### config.mk
export PLATFORM = ihp-sg13g2
export DESIGN_NAME = lcd_spi_rx_flat
export DESIGN_NICKNAME = d
export VERILOG_FILES = /design/src/rtl/lcd_spi_rx_if.sv /design/src/rtl/lcd_spi_rx.sv /design/src/flat_wrapper.sv
export SDC_FILE = /design/constraint.sdc
export NUM_CORES = 1
export LEC_CHECK = 0
export ABC_CLOCK_PERIOD_IN_PS = 1500
export BUFFER_PORTS_ARGS = -buffer_cell sg13g2_buf_2
export CORE_ASPECT_RATIO = 0.5
export CORE_MARGIN = 17
export CORE_UTILIZATION = 55
export DETAILED_ROUTE_END_ITERATION = 16
export GPL_TIMING_DRIVEN = 1
export PLACE_DENSITY = 0.76
export REMOVE_ABC_BUFFERS = 1
export SETUP_SLACK_MARGIN = 0.4
export SLEW_MARGIN = 0
export SYNTH_ARGS = -nofsm -noshare
export SYNTH_HDL_FRONTEND = slang
export SYNTH_SLANG_ARGS = --single-unit
### constraint.sdc
create_clock -name CLK -period 1.5 [get_ports CLK]
set_input_delay 0.225 -clock CLK [delete_from_list [all_inputs] [get_ports CLK]]
set_output_delay 0.225 -clock CLK [all_outputs]
set_load 0.02 [all_outputs]
### src/rtl/lcd_spi_rx_if.sv
// Byte stream leaving lcd_spi_rx: FIFO head plus its tags, with a ready/valid handshake.
interface lcd_spi_rx_if #(
  parameter int IDX_W = 14
) ();
  logic             BYTE_VALID;
  logic             BYTE_READY;
  logic [7:0]       BYTE_DATA;
  logic             BYTE_DC;
  logic [7:0]       BYTE_CMD;
  logic [IDX_W-1:0] BYTE_IDX;

  modport master (
    output BYTE_VALID, BYTE_DATA, BYTE_DC, BYTE_CMD, BYTE_IDX,
    input  BYTE_READY
  );

  modport slave (
    input  BYTE_VALID, BYTE_DATA, BYTE_DC, BYTE_CMD, BYTE_IDX,
    output BYTE_READY
  );
endinterface

### src/rtl/lcd_spi_rx.sv
// Display-side receiver for the write-only 4-wire LCD SPI link: oversamples the bus,
// rebuilds bytes, tags them with command/parameter index and pairs 0x2C data into RGB565 pixels.
module lcd_spi_rx #(
  parameter int SYNC_STAGES = 2,
  parameter int FIFO_DEPTH  = 4,
  parameter int IDX_W       = 14
) (
  input  logic        CLK,
  input  logic        RESET,
  input  logic        SCL_IN,
  input  logic        MOSI_IN,
  input  logic        CS_IN,
  input  logic        DC_IN,
  input  logic        LCD_RST_IN,
  lcd_spi_rx_if.master byte_if,
  output logic        PIX_VALID,
  output logic [15:0] PIX_DATA,
  output logic        OVERFLOW,
  output logic        FRAME_ERR
);

  localparam int              PTR_W     = $clog2(FIFO_DEPTH);
  localparam logic [7:0]      CMD_RAMWR = 8'h2C;
  localparam logic [0:0]      PH_HI     = 1'b0;
  localparam logic [0:0]      PH_LO     = 1'b1;
  localparam logic [4:0]      SYNC_IDLE = 5'b10101;  // {scl, mosi, cs, dc, lcd_rst}
  localparam logic [PTR_W:0]  CNT_FULL  = (PTR_W + 1)'(FIFO_DEPTH);
  localparam logic [PTR_W-1:0] PTR_ONE  = PTR_W'(1);
  localparam logic [PTR_W:0]  CNT_ONE   = (PTR_W + 1)'(1);
  localparam logic [IDX_W-1:0] IDX_ONE  = IDX_W'(1);

  typedef struct packed {
    logic [7:0]       data;
    logic             dc;
    logic [7:0]       cmd;
    logic [IDX_W-1:0] idx;
  } entry_t;

  logic [SYNC_STAGES-1:0][4:0] sync_q;
  logic scl_s, mosi_s, cs_s, dc_s, lrst_s;
  logic scl_prev, cs_prev;
  logic [7:0] shreg;
  logic [2:0] bit_cnt;
  logic [7:0] cmd_q;
  logic [IDX_W-1:0] idx_q;
  logic [0:0] phase;
  logic [7:0] pix_hi;
  logic push_q;
  entry_t push_entry;

  assign {scl_s, mosi_s, cs_s, dc_s, lrst_s} = sync_q[SYNC_STAGES-1];

  logic scl_rise, cs_rise, shift_en, byte_done;
  logic [7:0] byte_next;
  entry_t new_entry;

  assign scl_rise  = scl_s & ~scl_prev;
  assign cs_rise   = cs_s & ~cs_prev;
  assign shift_en  = scl_rise & ~cs_s & lrst_s;
  assign byte_next = {shreg[6:0], mosi_s};
  assign byte_done = shift_en && (bit_cnt == 3'd7);

  // Command bytes tag themselves; data bytes carry the command and index in force.
  always_comb begin
    new_entry      = '0;
    new_entry.data = byte_next;
    new_entry.dc   = dc_s;
    new_entry.cmd  = dc_s ? cmd_q : byte_next;
    new_entry.idx  = dc_s ? idx_q : '0;
  end

  // Decoding happens on the cycle the 8th bit lands, so PIX_VALID coincides with push_q.
  always_ff @(posedge CLK) begin
    if (RESET) begin
      sync_q     <= {SYNC_STAGES{SYNC_IDLE}};
      scl_prev   <= 1'b1;
      cs_prev    <= 1'b1;
      shreg      <= '0;
      bit_cnt    <= '0;
      cmd_q      <= '0;
      idx_q      <= '0;
      phase      <= PH_HI;
      pix_hi     <= '0;
      push_q     <= 1'b0;
      push_entry <= '0;
      PIX_VALID  <= 1'b0;
      PIX_DATA   <= '0;
      FRAME_ERR  <= 1'b0;
    end else begin
      sync_q    <= {sync_q[SYNC_STAGES-2:0], {SCL_IN, MOSI_IN, CS_IN, DC_IN, LCD_RST_IN}};
      scl_prev  <= scl_s;
      cs_prev   <= cs_s;
      push_q    <= 1'b0;
      PIX_VALID <= 1'b0;
      FRAME_ERR <= 1'b0;
      if (!lrst_s) begin
        bit_cnt <= '0;
        cmd_q   <= '0;
        idx_q   <= '0;
        phase   <= PH_HI;
      end else begin
        if (shift_en) begin
          shreg   <= byte_next;
          bit_cnt <= bit_cnt + 3'd1;
        end else if (cs_rise && bit_cnt != 3'd0) begin
          FRAME_ERR <= 1'b1;
          bit_cnt   <= '0;
        end
        if (byte_done) begin
          push_q     <= 1'b1;
          push_entry <= new_entry;
          if (!dc_s) begin
            cmd_q <= byte_next;
            idx_q <= '0;
            phase <= PH_HI;
          end else begin
            if (idx_q != '1) idx_q <= idx_q + IDX_ONE;
            if (cmd_q == CMD_RAMWR) begin
              if (phase == PH_HI) begin
                pix_hi <= byte_next;
                phase  <= PH_LO;
              end else begin
                PIX_DATA  <= {pix_hi, byte_next};
                PIX_VALID <= 1'b1;
                phase     <= PH_HI;
              end
            end
          end
        end
      end
    end
  end

  entry_t mem [FIFO_DEPTH];
  logic [PTR_W-1:0] wr_ptr, rd_ptr;
  logic [PTR_W:0] count;
  logic fifo_valid, full, pop, push_ok;
  entry_t head;

  assign fifo_valid = (count != '0);
  assign full       = (count == CNT_FULL);
  assign pop        = fifo_valid & byte_if.BYTE_READY;
  assign push_ok    = push_q & (~full | pop);
  assign head       = mem[rd_ptr];

  always_ff @(posedge CLK) begin
    if (RESET) begin
      wr_ptr   <= '0;
      rd_ptr   <= '0;
      count    <= '0;
      OVERFLOW <= 1'b0;
    end else begin
      if (push_ok) wr_ptr <= wr_ptr + PTR_ONE;
      if (pop)     rd_ptr <= rd_ptr + PTR_ONE;
      case ({push_ok, pop})
        2'b10:   count <= count + CNT_ONE;
        2'b01:   count <= count - CNT_ONE;
        default: ;
      endcase
      if (push_q && !push_ok) OVERFLOW <= 1'b1;
    end
  end

  // NOTE: storage is not reset; empty slots are never observable because outputs are gated by valid.
  always_ff @(posedge CLK) begin
    if (push_ok) mem[wr_ptr] <= push_entry;
  end

  assign byte_if.BYTE_VALID = fifo_valid;
  assign byte_if.BYTE_DATA  = fifo_valid ? head.data : '0;
  assign byte_if.BYTE_DC    = fifo_valid ? head.dc   : 1'b0;
  assign byte_if.BYTE_CMD   = fifo_valid ? head.cmd  : '0;
  assign byte_if.BYTE_IDX   = fifo_valid ? head.idx  : '0;

endmodule
### src/flat_wrapper.sv
// flat-port wrapper written by rule: the top's interface ports become plain ports
module lcd_spi_rx_flat 
#(
  parameter int SYNC_STAGES = 2,
  parameter int FIFO_DEPTH  = 4,
  parameter int IDX_W       = 14
)
  (CLK, RESET, SCL_IN, MOSI_IN, CS_IN, DC_IN, LCD_RST_IN, PIX_VALID, PIX_DATA, OVERFLOW, FRAME_ERR, byte_if_BYTE_VALID, byte_if_BYTE_DATA, byte_if_BYTE_DC, byte_if_BYTE_CMD, byte_if_BYTE_IDX, byte_if_BYTE_READY);
  lcd_spi_rx_if #(.IDX_W(IDX_W)) byte_if_i ();
  input  logic CLK;
  input  logic RESET;
  input  logic SCL_IN;
  input  logic MOSI_IN;
  input  logic CS_IN;
  input  logic DC_IN;
  input  logic LCD_RST_IN;
  output logic PIX_VALID;
  output logic [15:0] PIX_DATA;
  output logic OVERFLOW;
  output logic FRAME_ERR;
  output wire logic [$bits(byte_if_i.BYTE_VALID)-1:0] byte_if_BYTE_VALID;
  output wire logic [$bits(byte_if_i.BYTE_DATA)-1:0] byte_if_BYTE_DATA;
  output wire logic [$bits(byte_if_i.BYTE_DC)-1:0] byte_if_BYTE_DC;
  output wire logic [$bits(byte_if_i.BYTE_CMD)-1:0] byte_if_BYTE_CMD;
  output wire logic [$bits(byte_if_i.BYTE_IDX)-1:0] byte_if_BYTE_IDX;
  input wire logic [$bits(byte_if_i.BYTE_READY)-1:0] byte_if_BYTE_READY;
  assign byte_if_BYTE_VALID = byte_if_i.BYTE_VALID;
  assign byte_if_BYTE_DATA = byte_if_i.BYTE_DATA;
  assign byte_if_BYTE_DC = byte_if_i.BYTE_DC;
  assign byte_if_BYTE_CMD = byte_if_i.BYTE_CMD;
  assign byte_if_BYTE_IDX = byte_if_i.BYTE_IDX;
  assign byte_if_i.BYTE_READY = byte_if_BYTE_READY;
  lcd_spi_rx #(.SYNC_STAGES(SYNC_STAGES), .FIFO_DEPTH(FIFO_DEPTH), .IDX_W(IDX_W)) u_core (.CLK(CLK), .RESET(RESET), .SCL_IN(SCL_IN), .MOSI_IN(MOSI_IN), .CS_IN(CS_IN), .DC_IN(DC_IN), .LCD_RST_IN(LCD_RST_IN), .byte_if(byte_if_i), .PIX_VALID(PIX_VALID), .PIX_DATA(PIX_DATA), .OVERFLOW(OVERFLOW), .FRAME_ERR(FRAME_ERR));
endmodule
==> flow_summary.yaml, run 1 <==
run_status:
  status: "completed"
worst_setup_path:
  r2r_slack_ns: 0.06
  critPathKind: "reg2reg"
  rr_startpoint: "u_core.bit_cnt[0]$_SDFFE_PP0P_"
  cp-endpoint: "u_core.idx_q[12]$_SDFFE_PP0P_"
  setup.worst_path.end_class: "flip-flop"
  crit_fanout: 4
  arrival_ns: 1.54
  critical_path_required_ns: 1.60
  reg2reg_depth: 8
  critPathLaunch: "u_core.bit_cnt[0]$_SDFFE_PP0P_"
  startpoint_type: "flip-flop"
  reg2reg_to: "u_core.idx_q[12]$_SDFFE_PP0P_"
clock_tree:
  clkLatencyLatePin_ns: 0.29
  cts-root-buf: "buf_8"
  tritoncts: "built"
  clkTransAtPathRegs_ns: 0.03
  clk_path_buf_depth: 3
  numCtsBuffers: 39
  htreeDepth: 3
  cts_num_sinks: 237
global_routing:
  grt_pass1_vias: 8151
  track_usage_pct: 9.17
  grt_pass1_wl_mm: 57.2
  grt_max_degree: 9
  antenna_found_initial: 0
  overflow: 0
finish:
  design_area_um2: 27800
  final_cell_count_no_fill: 1391
  final_nets: 1398
  final_cell_mix: "tiehi (237), dfrbpq_1 (212), mux2_1 (135)"
  diodes: 0
  seqCellArea_um2: 11700
  nFillCells: 1138
  multiInputGateArea_um2: 7910
  final_layout_size_suffix_gt1_share_pct: 28.4
  final_util_pct: 77.6
  synthToLayoutAreaGrowth_pct: 37.2
  final_common_cell: "tiehi"
timing:
  setup_viol: 0
  fmax_mhz: 692
  tightest_slew_ns: 0.474
  slew-limit-headroom_pct: 81.1
  fin_crit_ns: 1.44
  skew_ns: 0.00770
  setup_slack_ns: 0.0554
  finalHoldViolCount: 0
  drv_slew: 0
  period_share_pct: 96.3
  rsz0062_at_grt: "true"
  fanout_violations: 0
route:
  vias: 8748
  viasPerCell: 6.29
  first_pass_iters: 4
  wire_per_inst_um: 33.4
  drtIter0Drc: 672
  drt-total-wl_mm: 46.5
  drc: 0
  ant_nets: 0
yosys:
  syn_area_um2: 20300
  ys_top_cells_by_area: "dfrbpq_1 (57%), mux2_1 (12%), mux4_1 (5.8%), nand2_1 (3.5%), a21oi_1 (2.8%)"
  ys_ff_latch: 237
  yosysTopAreaCell: "dfrbpq_1"
  synth_cell_type_count: 40
  syn_inst: 906
  yosys.area.top_type_share_pct: 57.2
  yosysWarnings: 1
  yosysSeqAreaShare_pct: 57.2
  synth_top_flop_cell: "dfrbpq_1"
  syn_area_per_cell_um2: 22.4
min_path:
  min_path_type: "in2reg"
  min_path_cells: 2
place:
  place_ws_ns: 0.0986
  dp.cells: 1215
  globalplace.congestion: 0.470
  port_buffers: 58
  placed_area_um2: 22200
  hpwl_mm: 23.8
floorplan:
  die_h_um: 170
  rows: 35
  dieArea_um2: 51900
  floorplan.initialDensity_pct: 56.6
  ios: 59
  core_area_um2: 35900
  tapCellCount: 0
  die_x_um: 306
job:
  cap_violations: 0
power_and_ir_drop:
  irDropWorstVdd_v: 0.00548
  power_leakage_nw: 802
  p_per_area_nw_per_um2: 513
  power_w: 0.0143
## routing by layer
layer	share of wire (%)	up-vias	GRT usage, %	routed length [µm]
Metal5	0.056	-	0	26
Metal1	-	4104	-	-
Metal3	39	473	14.1	18200
Metal2	54	4166	23.7	25100
Metal4	6.9	5	0.0504	3190
## Yosys cell counts (10+ instances only)
master / count
a21oi_1: 63
a21oi_2: 10
and2_1: 37
buf_1: 37
buf_2: 12
buf_8: 23
dfrbpq_1: 237
mux2_1: 135
mux4_1: 31
nand2_1: 98
nand2_2: 12
nand2b_1: 15
nand3_1: 28
nand4_1: 11
nor2_1: 45
nor3_1: 18
o21ai_1: 10
or2_1: 15
## metrics by stage
| step | hold slack [ns] | TNS (ns) |
|---|---|---|
| 3_5_place_dp | 0.253 | 0 |
| 3_3_place_gp | 0.249 | 0 |
| 4_1_cts | 0.0704 | 0 |
| 2_1_floorplan | 0.243 | -28.21 |
| 6_report | 0.0904 | 0 |
| 5_1_grt | 0.0646 | -0.00963 |
## flip-flops by register name, indices dropped and copies added, names as in the netlist, 2 cells and up, named ones only
signal	flops
u_core.pix_hi	8
u_core.bit_cnt	3
u_core.count	3
u_core.wr_ptr	2
u_core.sync_q	5
u_core.push_entry	31
u_core.rd_ptr	2
u_core.idx_q	14
u_core.PIX_DATA	16
u_core.shreg	7
u_core.cmd_q	8
u_core.mem	124
## what timing repair did
item,4_1_cts,5_1_grt
endpoints found under the setup margin,228,245
hold buffers,0,0
gates resized for setup,193,157
pin swaps,51,77
setup buffers,76,58
## critical path, cell delays in order (launching register included)
cell and delay, ns:
dfrbpq_2 0.21, nand3_1 0.15, nor3_2 0.22, buf_8 0.14
buf_8 0.08, buf_16 0.07, nand3_1 0.06, nor2b_1 0.10
nor4_1 0.21
## report_power, final
part	switching [W]	internal [W]
sequential	0.00000509	0.00856
clock	0.00195	0.00358
combinational	0.000162	0.0000306
## area by class of cell
type	instances	share of cell area (%)
Clock buffer	42	6.06
Inverter	8	0.156
Multi-Input combinational cell	577	28.4
Sequential cell	237	41.9
Tie cell	237	6.18
Timing Repair Buffer	290	17.3
## how the worst min path moves through the flow
stage,startpoint,to
after floorplan,u_core.sync_q[3]$_SDFF_PP0_,u_core.byte_next[0]$_SDFF_PP0_
after global placement,u_core.sync_q[3]$_SDFF_PP0_,u_core.byte_next[0]$_SDFF_PP0_
after CTS,DC_IN,u_core.sync_q[1]$_SDFF_PP0_
after detailed placement,u_core.sync_q[1]$_SDFF_PP0_,u_core.dc_s$_SDFF_PP0_
after global routing,MOSI_IN,u_core.sync_q[3]$_SDFF_PP0_
final,MOSI_IN,u_core.sync_q[3]$_SDFF_PP0_
## cell families (layout without fill, tap and decap cells)
kind of cell	Yosys count	after routing	share of synthesized area (%)
buf+inv	91	340	6.30
compound gates	87	87	4.24
flops	237	237	57.2
other cells	1	237	0.0358
mux	167	167	18.0
xor+xnor	5	5	0.358
simple gates	318	318	13.9
Note: power is estimated with default switching activity, not from simulation.
==> run 2, diff against run 1 <==
--- a/config.mk
+++ b/config.mk
@@ -10,6 +10,7 @@
 export CORE_ASPECT_RATIO = 0.5
 export CORE_MARGIN = 17
 export CORE_UTILIZATION = 55
+export CTS_BUF_LIST = sg13g2_buf_2 sg13g2_buf_4 sg13g2_buf_8
 export DETAILED_ROUTE_END_ITERATION = 16
 export GPL_TIMING_DRIVEN = 1
 export PLACE_DENSITY = 0.76
==> run 2 against run 1 <==
Net effect: sequential power is essentially flat; worst hold slack better by 0.015 ns; sequential share of layout area up 1.2 points; final area decreased by 2.9%; clock-buffer cell count unchanged; critical path depth up 1; fmax up 5.8%; core utilization fell by 2.3 points; die area did not move; first-iteration DRC count shrank 2.1%; via count shrank 3.5%; global-route usage down 0.063 points; largest power group unchanged.
==> flow_summary.yaml, run 2 (synthesis gave the netlist of run 1 again) <==
route:
  drt-total-wl_mm: 43.7
  vias: 8444
  drtIter0Drc: 658
  first_pass_iters: 5
  drc: 0
  viasPerCell: 6.18
  wire_per_inst_um: 32.0
  ant_nets: 0
finish:
  final_cell_count_no_fill: 1367
  design_area_um2: 27000
  regMostFlops: "u_core.mem"
  reg.largest.list: "u_core.mem (124), u_core.push_entry (31), u_core.PIX_DATA (16)"
  synthToLayoutAreaGrowth_pct: 33.2
  final_common_cell: "tiehi"
  final_cell_mix: "tiehi (237), dfrbpq_1 (213), mux2_1 (135)"
  final_nets: 1374
  largest_reg_flops: 124
  diodes: 0
  final_layout_size_suffix_gt1_share_pct: 29.0
worst_setup_path:
  path_cells: "buf_2 > nand2b_2 > or3_2 > nand3_1 > buf_4 > or2_2 > buf_8 > buf_1 > mux2_1"
  cp_slowest_stage_delay_ns: 0.19
  cp_slowest_cell: "dfrbpq_2"
  setup.worst_path.end_class: "flip-flop"
  rr_startpoint: "u_core.count[0]$_SDFFE_PP0P_"
  critical_path_required_ns: 1.66
  critPathKind: "reg2reg"
  reg2reg_to: "u_core.mem[3][13]$_DFFE_PP_"
  arrival_ns: 1.52
  r2r_slack_ns: 0.13
  crit_fanout: 8
  startpoint_type: "flip-flop"
  reg2reg_depth: 9
power_and_ir_drop:
  irDropWorstVdd_v: 0.00970
  power_w: 0.0124
  power_leakage_nw: 825
  p_per_area_nw_per_um2: 461
place:
  dp.cells: 1215
  hpwl_mm: 23.8
  port_buffers: 58
  placed_area_um2: 22200
  globalplace.congestion: 0.470
min_path:
  min_from: "DC_IN"
  min_path_cells: 2
  min_path_type: "in2reg"
  hold_end: "u_core.sync_q[1]$_SDFF_PP0_"
floorplan:
  die_x_um: 306
  die_h_um: 170
  core_area_um2: 35900
  dieArea_um2: 51900
  rows: 35
  ios: 59
  floorplan.initialDensity_pct: 56.6
  tapCellCount: 0
job:
  cap_violations: 0
clock_tree:
  tritoncts: "built"
  clkTransAtPathRegs_ns: 0.03
  cts-root-buf: "buf_8"
  clk_path_buf_depth: 3
  clkLatencyLatePin_ns: 0.28
  cts_num_sinks: 237
  numCtsBuffers: 39
  htreeDepth: 3
global_routing:
  grt_max_degree: 9
  grt_pass1_vias: 8107
  overflow: 0
  track_usage_pct: 9.10
  grt_pass1_wl_mm: 56.8
  antenna_found_initial: 0
timing:
  rsz0062_at_grt: "true"
  fmax_mhz: 732
  fanout_violations: 0
  slew-limit-headroom_pct: 83.0
  skew_ns: 0.00865
  holdWs_ns: 0.105
  finalHoldViolCount: 0
  fin_crit_ns: 1.37
  period_share_pct: 91.0
  setup-tns-final_ns: 0
  setup_viol: 0
  tightest_slew_ns: 0.427
  drv_slew: 0
run_status:
  status: "completed"
-- run 2: cell count changes in the layout (fill, tap and decap cells not counted), sizes merged --
cell  previous run  this run
buf            332       308
-- run 2: worst max-delay path by stage --
| stage | start | depth (start not counted) | slack [ns] | to |
|---|---|---|---|---|
| floorplan | u_core.bit_cnt[0]$_SDFFE_PP0P_ | 5 | -0.43 | u_core.PIX_DATA[10]$_SDFFE_PP0P_ |
| global placement | u_core.cmd_q[6]$_SDFFE_PP0P_ | 6 | 0.13 | u_core.PIX_DATA[6]$_SDFFE_PP0P_ |
| detailed placement | u_core.count[0]$_SDFFE_PP0P_ | 7 | 0.1 | u_core.mem[3][10]$_DFFE_PP_ |
| CTS | flip-flop | 5 | 0.14 | byte_if_BYTE_IDX[6] |
| global route | u_core.idx_q[9]$_SDFFE_PP0P_ | 7 | 0.05 | u_core.idx_q[10]$_SDFFE_PP0P_ |
| finish | u_core.count[0]$_SDFFE_PP0P_ | 9 | 0.13 | u_core.mem[3][13]$_DFFE_PP_ |
-- run 2: cell type report --
cell class	count	area, µm²
flip-flops and latches	237	11700
tie cells	237	1720
repair buffers	266	4660
multi-input cells	577	7950
clock buffers	42	991
inverters	8	45.4
fillers	1239	8850
-- run 2: power breakdown --
part,total (W),switching [W],internal (W)
clock,0.00372,0.00165,0.00207
sequential,0.00854,0.00000515,0.00854
combinational,0.000185,0.000154,0.0000302
-- run 2: repair_timing --
| action | CTS | global route |
|---|---|---|
| setup endpoints to repair | 229 | 241 |
| gates resized for setup | 213 | 145 |
| pin swaps | 59 | 80 |
| setup buffers | 68 | 42 |
| hold buffers | 0 | 0 |
-- run 2: layer usage --
layer | routed length [µm] | part of all wire (%) | track usage, %
Metal4 | 2740 | 6.3 | 0.269
Metal2 | 23800 | 55 | 23.2
Metal3 | 17100 | 39 | 14.0
Metal5 | 6 | 0.014 | 0
-- run 2: per-stage QoR --
step | setup slack [ns] | utilization, %
floorplan | -0.430 | -
detailed placement | 0.0986 | 61.9
CTS | 0.143 | 71.2
finish | 0.134 | 75.3
global placement | 0.133 | 61.9
global route | 0.0461 | 75.3
-- run 2: critical path: cells and delay by family, from the launching register on --
family	cells	cell delay (ns)
flip-flops	1	0.19
AND/OR/NAND/NOR	4	0.48
multiplexers	1	0.17
buffers and inverters	4	0.40
==> run 3, diff against run 2 <==
--- a/config.mk
+++ b/config.mk
@@ -5,15 +5,16 @@
 export SDC_FILE = /design/constraint.sdc
 export NUM_CORES = 1
 export LEC_CHECK = 0
-export ABC_CLOCK_PERIOD_IN_PS = 1500
+export ABC_CLOCK_PERIOD_IN_PS = 1200
 export BUFFER_PORTS_ARGS = -buffer_cell sg13g2_buf_2
 export CORE_ASPECT_RATIO = 0.5
 export CORE_MARGIN = 17
 export CORE_UTILIZATION = 55
 export CTS_BUF_LIST = sg13g2_buf_2 sg13g2_buf_4 sg13g2_buf_8
 export DETAILED_ROUTE_END_ITERATION = 16
+export GPL_ROUTABILITY_DRIVEN = 0
 export GPL_TIMING_DRIVEN = 1
-export PLACE_DENSITY = 0.76
+export PLACE_DENSITY = 0.79
 export REMOVE_ABC_BUFFERS = 1
 export SETUP_SLACK_MARGIN = 0.4
 export SLEW_MARGIN = 0
==> constraint.sdc (replaced) <==
create_clock -name CLK -period 1.2 [get_ports CLK]
set_input_delay 0.18 -clock CLK [delete_from_list [all_inputs] [get_ports CLK]]
set_output_delay 0.18 -clock CLK [all_outputs]
set_load 0.02 [all_outputs]
==> run 3 against run 2 <==
Net effect: the flow now finishes with violations (setup timing); first-iteration DRC count down 20%; largest cell class unchanged; combinational power up 31%; sequential share of layout area shrank 0.21 points; global-route usage up 0.90 points; via count grew 0.51%.
==> flow_summary.yaml, run 3 (synthesis gave the netlist of run 1 again) <==
worst_setup_path:
  arrival_ns: 1.17
  r2r_slack_ns: -0.12
  rr_startpoint: "u_core.count[0]$_SDFFE_PP0P_"
  cp_slowest_cell: "dfrbpq_2"
  reg2reg_depth: 9
  cp_slowest_stage_delay_ns: 0.24
  crit_fanout: 5
  critPathKind: "reg2out"
  setup.worst_path.end_class: "output port"
  reg2reg_to: "u_core.mem[3][6]$_DFFE_PP_"
  crit_path_frequent_cell: "buf_4"
  path_cells: "buf_4 > buf_4 > mux4_1 > and2_2 > buf_8"
  startpoint_type: "flip-flop"
  critical_path_required_ns: 1.02
power_and_ir_drop:
  p_clk_share_pct: 30.0
  power_switching_share_pct: 14.8
  irDropWorstVdd_v: 0.00985
  power_w: 0.0156
  power_leakage_nw: 823
  p_per_area_nw_per_um2: 574
  seqPwrFrac_pct: 68.4
  netSwitchingPower_w: 0.00230
  power.internal_w: 0.0133
  pwr-share-comb_pct: 1.6
timing:
  fin_crit_ns: 1.35
  skew_ns: 0.0117
  setup_slack_ns: -0.149
  rsz0062_at_grt: "true"
  tightest_slew_ns: 0.255
  setup_viol: 167
  slew-limit-headroom_pct: 89.8
  period_share_pct: 112
  fmax_mhz: 741
  drv_slew: 0
  fanout_violations: 0
  finalHoldViolCount: 0
global_routing:
  grt_pass1_vias: 8528
  grt_max_degree: 9
  overflow: 0
  antenna_found_initial: 0
  track_usage_pct: 10.0
  grt_pass1_wl_mm: 61.8
min_path:
  hold_end: "u_core.sync_q[3]$_SDFF_PP0_"
  min_from: "MOSI_IN"
  min_path_cells: 2
  min_path_type: "in2reg"
run_status:
  status: "finished with violations"
  failed_checks: "setup timing"
finish:
  largest_reg_flops: 124
  diodes: 0
  final_common_cell: "tiehi"
  synthToLayoutAreaGrowth_pct: 33.9
  final_layout_size_suffix_gt1_share_pct: 32.9
  final_nets: 1352
  final_util_pct: 75.7
  final_cell_mix: "tiehi (237), dfrbpq_1 (209), mux2_1 (135)"
  regMostFlops: "u_core.mem"
  reg.largest.list: "u_core.mem (124), u_core.push_entry (31), u_core.PIX_DATA (16)"
  nFillCells: 1207
  final_cell_count_no_fill: 1345
  design_area_um2: 27200
route:
  vias: 8487
  drt-total-wl_mm: 46.1
  first_pass_iters: 5
  ant_nets: 0
  wire_per_inst_um: 34.3
  viasPerCell: 6.31
  drtIter0Drc: 528
  drc: 0
floorplan:
  floorplan.initialDensity_pct: 56.6
  die_h_um: 170
  core_area_um2: 35900
  tapCellCount: 0
  die_x_um: 306
  ios: 59
  rows: 35
  dieArea_um2: 51900
clock_tree:
  numCtsBuffers: 39
  clk_path_buf_depth: 3
  clkLatencyLatePin_ns: 0.28
  tritoncts: "built"
  clkTransAtPathRegs_ns: 0.04
  ctsHoldBuffers: 0
  htreeDepth: 3
  cts_num_sinks: 237
  cts-root-buf: "buf_8"
place:
  place_ws_ns: -0.0332
  port_buffers: 58
  dp.cells: 1239
  hpwl_mm: 25.4
  placed_area_um2: 22600
job:
  cap_violations: 0
[run 3: final cells by class]
class | instances | area [µm²] | share of cell area, %
clock buffer | 42 | 991 | 3.65
inverter | 8 | 45.4 | 0.167
multi-input combinational | 577 | 8140 | 30.0
sequential | 237 | 11700 | 42.9
timing repair buffer | 244 | 4620 | 17.0
tie | 237 | 1720 | 6.33
[run 3: repair_timing]
item,in CTS,in global routing
setup buffers,45,19
pin swaps,110,57
resized for setup,286,102
endpoints found under the setup margin,256,268
[run 3: metrics by stage]
step	setup TNS (ns)	hold WS, ns
after floorplan	-87.05	0.230
after global placement	0	0.249
after detailed placement	-0.413	0.249
after CTS	-6.17	0.0360
after global routing	-24.75	0.0286
final	-12.21	0.0553
[run 3: routing by layer]
metal	vias up	GRT usage (%)	wire length, µm
Metal4	8	0.210	2940
Metal1	3994	-	-
Metal5	-	0	20
Metal2	4060	25.4	24600
Metal3	425	15.6	18500
[run 3: worst max-delay path by stage]
stage,from,depth (start not counted),slack (ns),to
global route,flip-flop,5,-0.23,byte_if_BYTE_CMD[6]
floorplan,u_core.bit_cnt[0]$_SDFFE_PP0P_,5,-0.73,u_core.PIX_DATA[10]$_SDFFE_PP0P_
CTS,flip-flop,5,-0.11,byte_if_BYTE_IDX[5]
finish,flip-flop,5,-0.15,byte_if_BYTE_DC
detailed placement,u_core.cmd_q[4]$_SDFFE_PP0P_,6,-0.03,u_core.pix_hi[7]$_SDFFE_PP0P_
global placement,u_core.count[0]$_SDFFE_PP0P_,7,0.0001,u_core.mem[1][25]$_DFFE_PP_
[run 3: power by group through the flow]
stage,clock (W),sequential (W),combinational [W]
floorplan,0,0.0108,0.000103
global placement,0,0.0108,0.000173
detailed placement,0,0.0108,0.000175
CTS,0.00457,0.0107,0.000192
global route,0.00498,0.0107,0.000269
finish,0.00468,0.0107,0.000243
[run 3: worst max-delay path, delay by kind of cell, from the launching register on]
kind | cells | cell delay (ns)
buffers and inverters | 3 | 0.36
DFF | 1 | 0.24
muxes | 1 | 0.16
and+or+nand+nor | 1 | 0.12
